### src/rtl/lc3_fetch_pkg.sv
// Shared types and constants for the LC-3 fetch stage.
package lc3_fetch_pkg;

  localparam int          LC3_W        = 16;
  localparam logic [15:0] LC3_RESET_PC = 16'h3000;

  typedef enum logic [1:0] {
    INIT  = 2'd0,
    FETCH = 2'd1,
    HOLD  = 2'd2,
    DRAIN = 2'd3
  } fetch_state_t;

endpackage

### src/rtl/lc3_fetch_skid.sv
// One-entry skid buffer: captures an instruction returned while decode is stalled.
module lc3_fetch_skid #(
  parameter int W = 16
) (
  input  logic         clk,
  input  logic         rst_n,
  input  logic         load,
  input  logic         clear,
  input  logic [W-1:0] din,
  output logic [W-1:0] dout,
  output logic         valid
);

  logic [W-1:0] data_reg;
  logic         valid_reg;

  always_ff @(posedge clk or negedge rst_n) begin
    if (!rst_n) begin
      data_reg  <= '0;
      valid_reg <= 1'b0;
    end else if (load) begin
      data_reg  <= din;
      valid_reg <= 1'b1;
    end else if (clear) begin
      valid_reg <= 1'b0;
    end
  end

  assign dout  = data_reg;
  assign valid = valid_reg;

endmodule

### src/rtl/lc3_fetch_ctrl.sv
// LC-3 fetch sequencer: drives external PC/IR load enables, runs the imem
// handshake, parks stalled fetches in a skid entry and handles redirects.
module lc3_fetch_ctrl
  import lc3_fetch_pkg::*;
#(
  parameter int                ADDR_W   = LC3_W,
  parameter logic [ADDR_W-1:0] RESET_PC = LC3_RESET_PC
) (
  input  logic              clk,
  input  logic              rst_n,
  input  logic [ADDR_W-1:0] pc_i,
  output logic              pc_ld_o,
  output logic [ADDR_W-1:0] pc_in_o,
  output logic              ir_ld_o,
  output logic [ADDR_W-1:0] ir_in_o,
  output logic              mem_req_o,
  output logic [ADDR_W-1:0] mem_addr_o,
  input  logic              mem_rdy_i,
  input  logic [ADDR_W-1:0] mem_data_i,
  input  logic              stall_i,
  input  logic              redirect_i,
  input  logic [ADDR_W-1:0] redirect_pc_i,
  output logic              de_valid_o
);

  fetch_state_t      st_reg, st_next;
  logic [ADDR_W-1:0] addr_reg;
  logic [ADDR_W-1:0] skid_data;
  logic              skid_valid;
  logic              skid_load, skid_clear;
  logic              de_valid_next;

  lc3_fetch_skid #(.W(ADDR_W)) u_skid (
    .clk   (clk),
    .rst_n (rst_n),
    .load  (skid_load),
    .clear (skid_clear),
    .din   (mem_data_i),
    .dout  (skid_data),
    .valid (skid_valid)
  );

  always_ff @(posedge clk or negedge rst_n) begin
    if (!rst_n) st_reg <= INIT;
    else        st_reg <= st_next;
  end

  always_comb begin
    st_next = st_reg;
    case (st_reg)
      INIT:  st_next = FETCH;
      FETCH: begin
        if (redirect_i)              st_next = mem_rdy_i ? FETCH : DRAIN;
        else if (mem_rdy_i &&  stall_i) st_next = HOLD;
      end
      HOLD:  if (redirect_i || !stall_i) st_next = FETCH;
      DRAIN: if (mem_rdy_i)              st_next = FETCH;
      default: st_next = INIT;
    endcase
  end

  always_comb begin
    pc_ld_o    = 1'b0;
    pc_in_o    = pc_i;
    ir_ld_o    = 1'b0;
    ir_in_o    = mem_data_i;
    mem_req_o  = 1'b0;
    mem_addr_o = pc_i;
    skid_load  = 1'b0;
    skid_clear = 1'b0;
    case (st_reg)
      // Also the reset state, so gate the PC load while rst_n is low.
      INIT: begin
        pc_ld_o = rst_n;
        pc_in_o = RESET_PC;
      end
      FETCH: begin
        mem_req_o = 1'b1;
        if (redirect_i) begin
          pc_ld_o = 1'b1;
          pc_in_o = redirect_pc_i;
        end else if (mem_rdy_i) begin
          pc_ld_o   = 1'b1;
          pc_in_o   = pc_i + ADDR_W'(1);
          ir_ld_o   = !stall_i;
          skid_load = stall_i;
        end
      end
      HOLD: begin
        if (redirect_i) begin
          pc_ld_o    = 1'b1;
          pc_in_o    = redirect_pc_i;
          skid_clear = 1'b1;
        end else if (!stall_i) begin
          ir_ld_o    = skid_valid;
          ir_in_o    = skid_data;
          skid_clear = 1'b1;
        end
      end
      DRAIN: begin
        // The abandoned request must complete at its original address.
        mem_req_o  = 1'b1;
        mem_addr_o = addr_reg;
        if (redirect_i) begin
          pc_ld_o = 1'b1;
          pc_in_o = redirect_pc_i;
        end
      end
      default: ;
    endcase
  end

  always_comb begin
    if (redirect_i)   de_valid_next = 1'b0;
    else if (ir_ld_o) de_valid_next = 1'b1;
    else if (stall_i) de_valid_next = de_valid_o;
    else              de_valid_next = 1'b0;
  end

  always_ff @(posedge clk or negedge rst_n) begin
    if (!rst_n) begin
      addr_reg   <= '0;
      de_valid_o <= 1'b0;
    end else begin
      if (st_reg == FETCH) addr_reg <= pc_i;
      de_valid_o <= de_valid_next;
    end
  end

endmodule
### config.mk
export PLATFORM = ihp-sg13g2
export DESIGN_NAME = lc3_fetch_ctrl
export DESIGN_NICKNAME = d
export VERILOG_FILES = /design/src/rtl/lc3_fetch_pkg.sv /design/src/rtl/lc3_fetch_skid.sv /design/src/rtl/lc3_fetch_ctrl.sv
export SDC_FILE = /design/constraint.sdc
export NUM_CORES = 1
export LEC_CHECK = 0
export BUFFER_PORTS_ARGS = -buffer_cell sg13g2_buf_2
export CAP_MARGIN = 40
export CORE_MARGIN = 20
export CORE_UTILIZATION = 39
export DETAILED_ROUTE_END_ITERATION = 10
export HOLD_SLACK_MARGIN = 0.03
export PLACE_DENSITY_LB_ADDON = 0.12
export SKIP_CTS_REPAIR_TIMING = 1
export SKIP_LAST_GASP = 1
export SYNTH_ARGS = -nofsm -noshare
export SYNTH_HDL_FRONTEND = slang
export SYNTH_HIERARCHICAL = 1
export SYNTH_SLANG_ARGS = --single-unit
export TNS_END_PERCENT = 5
### constraint.sdc
create_clock -name clk -period 1.55 [get_ports clk]
set_clock_uncertainty 0.2 [all_clocks]
set_input_delay 0.0775 -clock clk [delete_from_list [all_inputs] [get_ports clk]]
set_output_delay 0.0775 -clock clk [all_outputs]
set_load 0.05 [all_outputs]
==> results.toml, run 1 <==
[pwr]
pwr-share-comb_pct = 29.6
p_total_mw = 2.87
switching_share_pct = 26.1
power_frac_seq_pct = 55.0
p_int_mw = 2.13
switchingPower_mw = 0.749
leakagePower_nw = 332
clock_power_share_pct = 15.4
cellPowerDensity_mw_per_mm2 = 470
max-vdd-ir-drop_mv = 4.53

[min_path]
hold_class = "in2reg"

[cts]
clk_pin_slew_worst_paths_ps = 40
cts_tree = "done"
clock-sinks = 36
clk_path_buf_depth = 2
clock-root-buffer = "buf_4"
cts-htree-levels = 3
numCtsBuffers = 9
clk_latency_ps = 230

[synthesis]
avgSynthCellArea_um2 = 17.4
ys.warnings.count = 4
synthTopCellsByArea = "dfrbpq_1 (41%), mux2_1 (24%), o21ai_1 (4.6%), nand2_1 (3.5%), mux2_2 (3.2%)"
syn_area_mm2 = 0.00434
syn_inst = 249
yosysUniqueCellTypes = 28
syn_nets = 302
yosysSeqAreaShare_pct = 40.6
synth_top_area_share_pct = 40.6
ys_seq_elements = 36
yosys.area.top_type = "dfrbpq_1"

[timing]
worst_slew_pin_slew_ps = 230
drv_fanout = 0
slew_headroom_pct = 90.8
fin_crit_sh_pct = 96.2
period_needed_ps = 1490
slew_violations = 0
hold_viol_final = 0
setup_viol = 0
rsz0062_at_grt = "yes"
max_clock_freq_mhz = 671
hold_slack_ps = 21.1
layout_setup_ws_ps = 58.9

[worst_setup_path]
worstPathRequired_ps = 1270
crit_fanout = 8
rr_worst_depth = 5
crit_start = "st_reg[1]"
regToRegEndpoint = "u_skid/dout[3]"
timing.rr.start = "st_reg[1]"
crit_arrival_ps = 1210
cp-endpoint = "pc_in_o[10]"
endpoint_kind = "output port"
rrSetupSlack_ps = 220
path_class = "reg2out"
worstSetupStartpointType = "flip-flop"

[finish]
fin_area_mm2 = 0.00611
fillers = 593
layout_common_cells = "buf_2 (108), mux2_1 (57), dlygate4sd3_1 (37), dfrbpq_1 (35)"
final_common_cell = "buf_2"
fin_util_pct = 57.0
area_delta_synth_final_pct = 40.8
ff_latch_area_mm2 = 0.00177
drive_gt1_share_pct = 31.5
diodes = 0
final_nets = 470
multi_input_area_mm2 = 0.00233

[place]
placed_cell_area_mm2 = 0.00532
gp_congestion = 0.538
dp_slack_ps = 116
dp_hpwl_mm = 8.60
io_buffers = 104

[routing]
num_vias = 2310
drt_wl_total_mm = 11.0
drc = 0
drt_iter0_markers = 69
wire_per_inst_um = 26.3
drt-pass1-iter-count = 4
avgViaCountPerCell = 5.51
postRouteAntennaNets = 0

[floorplan]
nWellTaps = 0
dieArea_mm2 = 0.0212
core_area_mm2 = 0.0107
chipHeight_um = 145
start_util_pct = 40.5
io_pins = 105
die_w_um = 145
row_count = 27

[global_routing]
grt_max_degree = 9
overflow = 0
grt_use_total_pct = 6.76
grt_pass1_wl_mm = 16.0
antenna_found_initial = 0
grt_pass1_vias = 2435

[outcome]
status = "complete, no violations"

[run]
drv_cap = 0
critical path, stage by stage, from the launching register on:
cell	delay (ps)
dfrbpq_1	260
buf_1	200
nor2_1	150
a21oi_1	90
o21ai_1	60
a21oi_1	70
buf_2	160
worst min path at each step:
stage                         startpoint              end  slack, ps  cells past startpoint
after global routing           mem_rdy_i        st_reg[1]         30                      6
after detailed placement  mem_data_i[10]  u_skid/dout[10]         80                      2
after global placement     mem_data_i[5]   u_skid/dout[5]         70                      2
final                          mem_rdy_i        st_reg[1]         20                      6
after CTS                 mem_data_i[10]  u_skid/dout[10]       -160                      2
after floorplan                    rst_n      addr_reg[0]        -30                      0
power groups by stage:
| stage | registers (mW) | clock network (mW) | logic, mW |
|---|---|---|---|
| global route | 1.59 | 0.493 | 0.909 |
| finish | 1.58 | 0.444 | 0.850 |
| CTS | 1.58 | 0.461 | 0.800 |
| floorplan | 1.58 | 0 | 0.560 |
| detailed placement | 1.59 | 0 | 0.799 |
| global placement | 1.59 | 0 | 0.793 |
cell usage after synthesis:
master / n
mux2_2: 7
xor2_1: 2
nand2b_1: 4
nand4_1: 4
inv_1: 11
dfrbpq_1: 36
nand2_1: 21
a221oi_1: 4
nor2_2: 1
and2_1: 3
buf_1: 8
buf_16: 2
nor2b_1: 4
and3_1: 2
o21ai_1: 22
nor3_1: 5
a21oi_1: 11
nand3_1: 10
mux2_1: 57
or2_1: 3
nor3_2: 1
a21o_1: 2
or3_1: 1
buf_2: 4
a22oi_1: 7
xnor2_1: 1
and4_1: 2
nor2_1: 14
cells by family after synthesis:
| family | synth area share (%) |
|---|---|
| muxes | 27.1 |
| AOI/OAI and AO/OA | 10.6 |
| DFF | 40.6 |
| xor gates and xnor gates | 1.00 |
| and+or+nand+nor | 15.1 |
| buffers and inverters | 5.64 |
through the flow:
stage	std cells	TNS, ps
after floorplan	249	0
after global routing	419	-577
after global placement	369	0
final	419	0
after CTS	382	-691
after detailed placement	369	0
cell type report:
| cell class | instances | area share [%] |
|---|---|---|
| clock inverter | 4 | 0.356 |
| inverter | 11 | 1.01 |
| multi-input combinational | 188 | 38.1 |
| clock buffer | 9 | 2.14 |
| timing repair buffer | 171 | 29.5 |
| sequential | 36 | 28.9 |
routing by layer:
layer	track usage [%]	vias to the layer above	part of all wire [%]	wire [um]
Metal2	17.0	1038	56	6170
Metal5	0	-	0	0
Metal4	0	0	0.33	36
Metal1	-	1259	-	-
Metal3	10.8	13	44	4800
Note: power is estimated with default switching activity, not from simulation.
==> run 2: changes to the inputs <==
--- a/config.mk
+++ b/config.mk
@@ -5,6 +5,7 @@
 export SDC_FILE = /design/constraint.sdc
 export NUM_CORES = 1
 export LEC_CHECK = 0
+export ABC_AREA = 1
 export BUFFER_PORTS_ARGS = -buffer_cell sg13g2_buf_2
 export CAP_MARGIN = 40
 export CORE_MARGIN = 20
==> constraint.sdc (replaced) <==
create_clock -name clk -period 1.86 [get_ports clk]
set_clock_uncertainty 0.2 [all_clocks]
set_input_delay 0.093 -clock clk [delete_from_list [all_inputs] [get_ports clk]]
set_output_delay 0.093 -clock clk [all_outputs]
set_load 0.05 [all_outputs]
==> run 2 against run 1 <==
Core utilization up 1.0 points. Global-route usage up 0.29 points. Clock power down 14%. Cell count up 21%. Total power up 24%. Combinational power up 78%. Die area up 2.8%. Critical path type is now in2out. Critical endpoint is now pc_in_o[12]. Highest routed layer unchanged.
==> results.toml, run 2 <==
[outcome]
status = "complete, no violations"

[pwr]
clock_power_share_pct = 10.8
leakagePower_nw = 325
switchingPower_mw = 1.34
cellPowerDensity_mw_per_mm2 = 563
max-vdd-ir-drop_mv = 9.55
pwr-share-comb_pct = 42.5
power_frac_seq_pct = 46.8
p_int_mw = 2.22
switching_share_pct = 37.6

[synthesis]
ys.warnings.count = 4
synth_top_area_share_pct = 39.1
syn_nets = 386
syn_inst = 333
synthTopCellsByArea = "dfrbpq_1 (39%), nand2_1 (12%), nor2_1 (7.7%), a21oi_1 (7.2%), mux2_1 (6.8%)"
yosys_most_used_dff = "dfrbpq_1"
yosys.area.top_type = "dfrbpq_1"
avgSynthCellArea_um2 = 13.5
yosys.cell_count.top_type = "nand2_1"
syn_area_mm2 = 0.00451
yosys-top-cells-count = "nand2_1 (72), nor2_1 (48), a21oi_1 (36), dfrbpq_1 (36), inv_1 (31)"
yosysSeqAreaShare_pct = 39.1
yosysUniqueCellTypes = 25
ys_seq_elements = 36

[timing]
slew_headroom_pct = 86.2
worst_slew_pin_slew_ps = 347
drv_fanout = 0
fin_crit_sh_pct = 98.4
max_clock_freq_mhz = 546
hold_viol_final = 0
slew_violations = 0
setup-tns-final_ps = 0
rsz0062_at_grt = "yes"
setup_viol = 0
layout_setup_ws_ps = 29.5
period_needed_ps = 1830

[cts]
cts_tree = "done"
clk_pin_slew_worst_paths_ps = 40
clk_path_buf_depth = 2
clk_latency_ps = 230
clock-root-buffer = "buf_4"
clock-sinks = 36
cts-htree-levels = 3
numCtsBuffers = 9

[worst_setup_path]
slowest_delay_ps = 190
worstPathBufferInverterCount = 3
worstSetupStartpointType = "input port"
crit_family = "simple AND/OR/NAND/NOR gates"
rr_worst_depth = 8
crit_fanout = 3
worst_path_max_delay_cell = "nand4_1"
endpoint_kind = "output port"
rrSetupSlack_ps = 320
crit_arrival_ps = 1540
regToRegEndpoint = "u_skid/dout[6]"
path_class = "in2out"
path_cells = "buf_16, nand2_2, nor3_2, nand4_1, nor3_2, nand4_1, buf_2, nor2_2, nor2_2, o21ai_1, nand3_1, o21ai_1, buf_4"
worstPathRequired_ps = 1570
timing.rr.start = "st_reg[0]"

[floorplan]
core_area_mm2 = 0.0109
die_w_um = 148
row_count = 27
nWellTaps = 0
start_util_pct = 41.3
dieArea_mm2 = 0.0218
chipHeight_um = 148
io_pins = 105

[finish]
area_delta_synth_final_pct = 40.5
diodes = 0
final_common_cell = "buf_2"
ff_latch_area_mm2 = 0.00176
multi_input_area_mm2 = 0.00231
drive_gt1_share_pct = 28.9
fillers = 644
final_nets = 559
finalNonFillerCells = 508
layout_common_cells = "buf_2 (103), nand2_1 (72), nor2_1 (45)"

[routing]
num_vias = 2708
drt_iter0_markers = 111
drt-pass1-iter-count = 4
drt_wl_total_mm = 11.9
postRouteAntennaNets = 0
avgViaCountPerCell = 5.33
drc = 0
wire_per_inst_um = 23.4

[place]
dp_hpwl_mm = 9.18
dp.cells = 455
dp_slack_ps = 82.4
io_buffers = 104
gp_congestion = 0.549

[global_routing]
overflow = 0
antenna_found_initial = 0
grt_pass1_vias = 2626
grt_max_degree = 9
grt_pass1_wl_mm = 17.0
grt_use_total_pct = 7.05

[run]
drv_cap = 0

[min_path]
hold_depth = 6
hold_class = "in2reg"
hold_end = "de_valid_o"
hold_start = "mem_rdy_i"
run 2: cell count changes after synthesis, sizes merged, moves of 3 or more:
cell,change
nand2,+71
mux2,-47
nor2,+33
a21oi,+25
inv,+23
o21ai,-11
nand3,+5
or2,-3
run 2: area by class of cell:
class	instances	area share [%]
clock buffers	9	2.06
clock inverters	4	0.344
inverters	34	3.44
multi-input cells	249	36.4
flip-flops and latches	36	27.8
repair buffers	176	29.9
run 2: through the flow:
| stage | utilization (%) | total power, mW | hold WS [ps] | instance area, um2 |
|---|---|---|---|---|
| 2_1_floorplan | - | 2.72 | -9.99 | 4510 |
| 3_3_place_gp | 50.0 | 3.12 | 65.8 | 5460 |
| 3_5_place_dp | 50.0 | 3.14 | 71.7 | 5460 |
| 4_1_cts | 51.4 | 3.53 | -179 | 5620 |
| 5_1_grt | 58.0 | 3.78 | 95.8 | 6340 |
| 6_report | 58.0 | 3.57 | 84.3 | 6340 |
run 2: layer usage:
layer	global-route usage, %	share of wire [%]	routed length (um)
Metal3	10.8	43	5130
Metal2	18.3	55	6510
Metal5	0	0	0
Metal4	0	2.3	277
run 2: kinds of logic after synthesis:
| group | Yosys count | share of synthesized area [%] |
|---|---|---|
| DFF | 36 | 39.1 |
| and+or+nand+nor | 173 | 31.4 |
| muxes | 17 | 6.84 |
| buffers and inverters | 48 | 9.98 |
| AOI/OAI and AO/OA | 59 | 12.6 |
run 2: power by group through the flow:
stage / sequential (mW) / clock, mW / combinational (mW)
global placement: 1.68 / 0 / 1.44
floorplan: 1.65 / 0 / 1.07
finish: 1.67 / 0.384 / 1.51
detailed placement: 1.68 / 0 / 1.46
CTS: 1.67 / 0.397 / 1.46
global route: 1.70 / 0.426 / 1.65
run 2: tightest hold or removal path, cell delays in order:
cell and delay (ps):
buf_16 60, nand2_1 80, inv_1 70, a22oi_1 70
inv_1 50, a21o_1 80
run 2: worst max-delay path by stage:
| stage | start | endpoint | slack [ps] | cells after the start |
|---|---|---|---|---|
| after detailed placement | mem_rdy_i | pc_in_o[12] | 80 | 13 |
| after global placement | mem_rdy_i | pc_in_o[14] | 180 | 13 |
| after floorplan | pc_i[2] | pc_in_o[13] | 90 | 9 |
| after CTS | st_reg[1] | ir_in_o[2] | 30 | 6 |
| after global routing | pc_i[0] | pc_in_o[12] | -120 | 13 |
| final | pc_i[0] | pc_in_o[12] | 30 | 13 |
==> run 3: changes to the inputs <==
--- a/config.mk
+++ b/config.mk
@@ -13,6 +13,7 @@
 export DETAILED_ROUTE_END_ITERATION = 10
 export HOLD_SLACK_MARGIN = 0.03
 export PLACE_DENSITY_LB_ADDON = 0.12
+export RECOVER_POWER = 25
 export SKIP_CTS_REPAIR_TIMING = 1
 export SKIP_LAST_GASP = 1
 export SYNTH_ARGS = -nofsm -noshare
==> run 3 against run 2 <==
First-iteration DRC count fell by 1.8%. Wire length fell by 0.11%. Largest power group unchanged. Sequential share of layout area barely moved. Largest cell class unchanged. Core utilization fell by 0.066 points. Highest routed layer unchanged.
==> results.toml, run 3 (synthesis results as in run 2) <==
[outcome]
status = "complete, no violations"

[place]
dp_hpwl_mm = 9.18
io_buffers = 104
gp_congestion = 0.549
placed_cell_area_mm2 = 0.00546

[timing]
period_needed_ps = 1830
worst_slew_pin_slew_ps = 347
slew_violations = 0
setup-tns-final_ps = 0
setup_viol = 0
max_clock_freq_mhz = 546
drv_fanout = 0
fin_crit_sh_pct = 98.4
rsz0062_at_grt = "yes"
slew_headroom_pct = 86.2
hold_viol_final = 0

[cts]
clock-sinks = 36
clk_path_buf_depth = 2
clock-root-buffer = "buf_4"
clk_pin_slew_worst_paths_ps = 40
clk_latency_ps = 230
cts-htree-levels = 3
cts_tree = "done"
numCtsBuffers = 9

[finish]
diodes = 0
drive_gt1_share_pct = 28.1
final_nets = 559
layout_common_cells = "buf_2 (99), nand2_1 (72), nor2_1 (45)"
final_common_cell = "buf_2"
fillers = 648
fin_area_mm2 = 0.00633
area_delta_synth_final_pct = 40.4

[routing]
avgViaCountPerCell = 5.34
drc = 0
drt_wl_total_mm = 11.9
num_vias = 2713
drt_iter0_markers = 109
wire_per_inst_um = 23.4
drt-pass1-iter-count = 4
postRouteAntennaNets = 0

[pwr]
max-vdd-ir-drop_mv = 9.54
cellPowerDensity_mw_per_mm2 = 563
leakagePower_nw = 325
p_total_mw = 3.56

[floorplan]
start_util_pct = 41.3
row_count = 27
nWellTaps = 0
chipHeight_um = 148
io_pins = 105
die_w_um = 148
dieArea_mm2 = 0.0218
core_area_mm2 = 0.0109

[worst_setup_path]
crit_fanout = 3
worstSetupStartpointType = "input port"
regToRegEndpoint = "u_skid/dout[6]"
crit_arrival_ps = 1540
rr_worst_depth = 8
path_class = "in2out"
timing.rr.start = "st_reg[0]"
rrSetupSlack_ps = 320
endpoint_kind = "output port"
worstPathRequired_ps = 1570

[min_path]
hold_depth = 6
hold_start = "mem_rdy_i"
hold_end = "de_valid_o"
hold_class = "in2reg"

[global_routing]
grt_pass1_wl_mm = 17.0
grt_max_degree = 9
overflow = 0
grt_use_total_pct = 7.05
grt_pass1_vias = 2626
antenna_found_initial = 0

[run]
drv_cap = 0
[run 3: cell count changes in the layout (fill, tap and decap cells not counted)]
cell   delta
buf_1     +4
buf_2     -4
[run 3: how the worst max path moves through the flow]
stage / start / endpoint / slack (ps) / cells past startpoint
after detailed placement: mem_rdy_i / pc_in_o[12] / 80 / 13
after global placement: mem_rdy_i / pc_in_o[14] / 180 / 13
after CTS: st_reg[1] / ir_in_o[2] / 30 / 6
after floorplan: pc_i[2] / pc_in_o[13] / 90 / 9
final: pc_i[0] / pc_in_o[12] / 30 / 13
after global routing: pc_i[0] / pc_in_o[12] / -120 / 13
[run 3: stage by stage]
step | utilization, % | hold slack, ps | setup WS [ps] | instances
finish | 57.9 | 83.8 | 29.3 | 508
global route | 57.9 | 95.8 | -124 | 508
CTS | 51.4 | -179 | 28.1 | 468
detailed placement | 50.0 | 71.7 | 82.4 | 455
global placement | 50.0 | 65.8 | 179 | 455
floorplan | - | -9.99 | 91.2 | 333
[run 3: worst max-delay path: stages]
cell	delay, ps
buf_16	50
nand2_2	70
nor3_2	130
nand4_1	180
nor3_2	140
nand4_1	190
buf_2	140
nor2_2	80
nor2_2	50
o21ai_1	90
nand3_1	80
o21ai_1	60
buf_4	160
[run 3: layout make-up]
| type | instances | area, um2 | share of cell area, % |
|---|---|---|---|
| clock inverters | 4 | 21.8 | 0.344 |
| clock buffers | 9 | 131 | 2.06 |
| repair buffers | 176 | 1890 | 29.8 |
| inverters | 34 | 218 | 3.44 |
| flip-flops and latches | 36 | 1760 | 27.9 |
| multi-input cells | 249 | 2310 | 36.4 |
[run 3: per-layer routing]
layer   GRT usage [%]  part of all wire, %  routed length, um  vias to the layer above
Metal3           10.8                   43               5130                       45
Metal2           18.3                   55               6500                     1208
Metal4              0                  2.3                273                        0
Metal5              0                    0                  0                        -
Metal1              -                    -                  -                     1460
[run 3: where the power goes]
group          switching, mW  internal [mW]  total, mW
registers              0.131           1.54       1.67
clock network          0.199          0.184      0.383
logic                   1.01          0.501       1.51
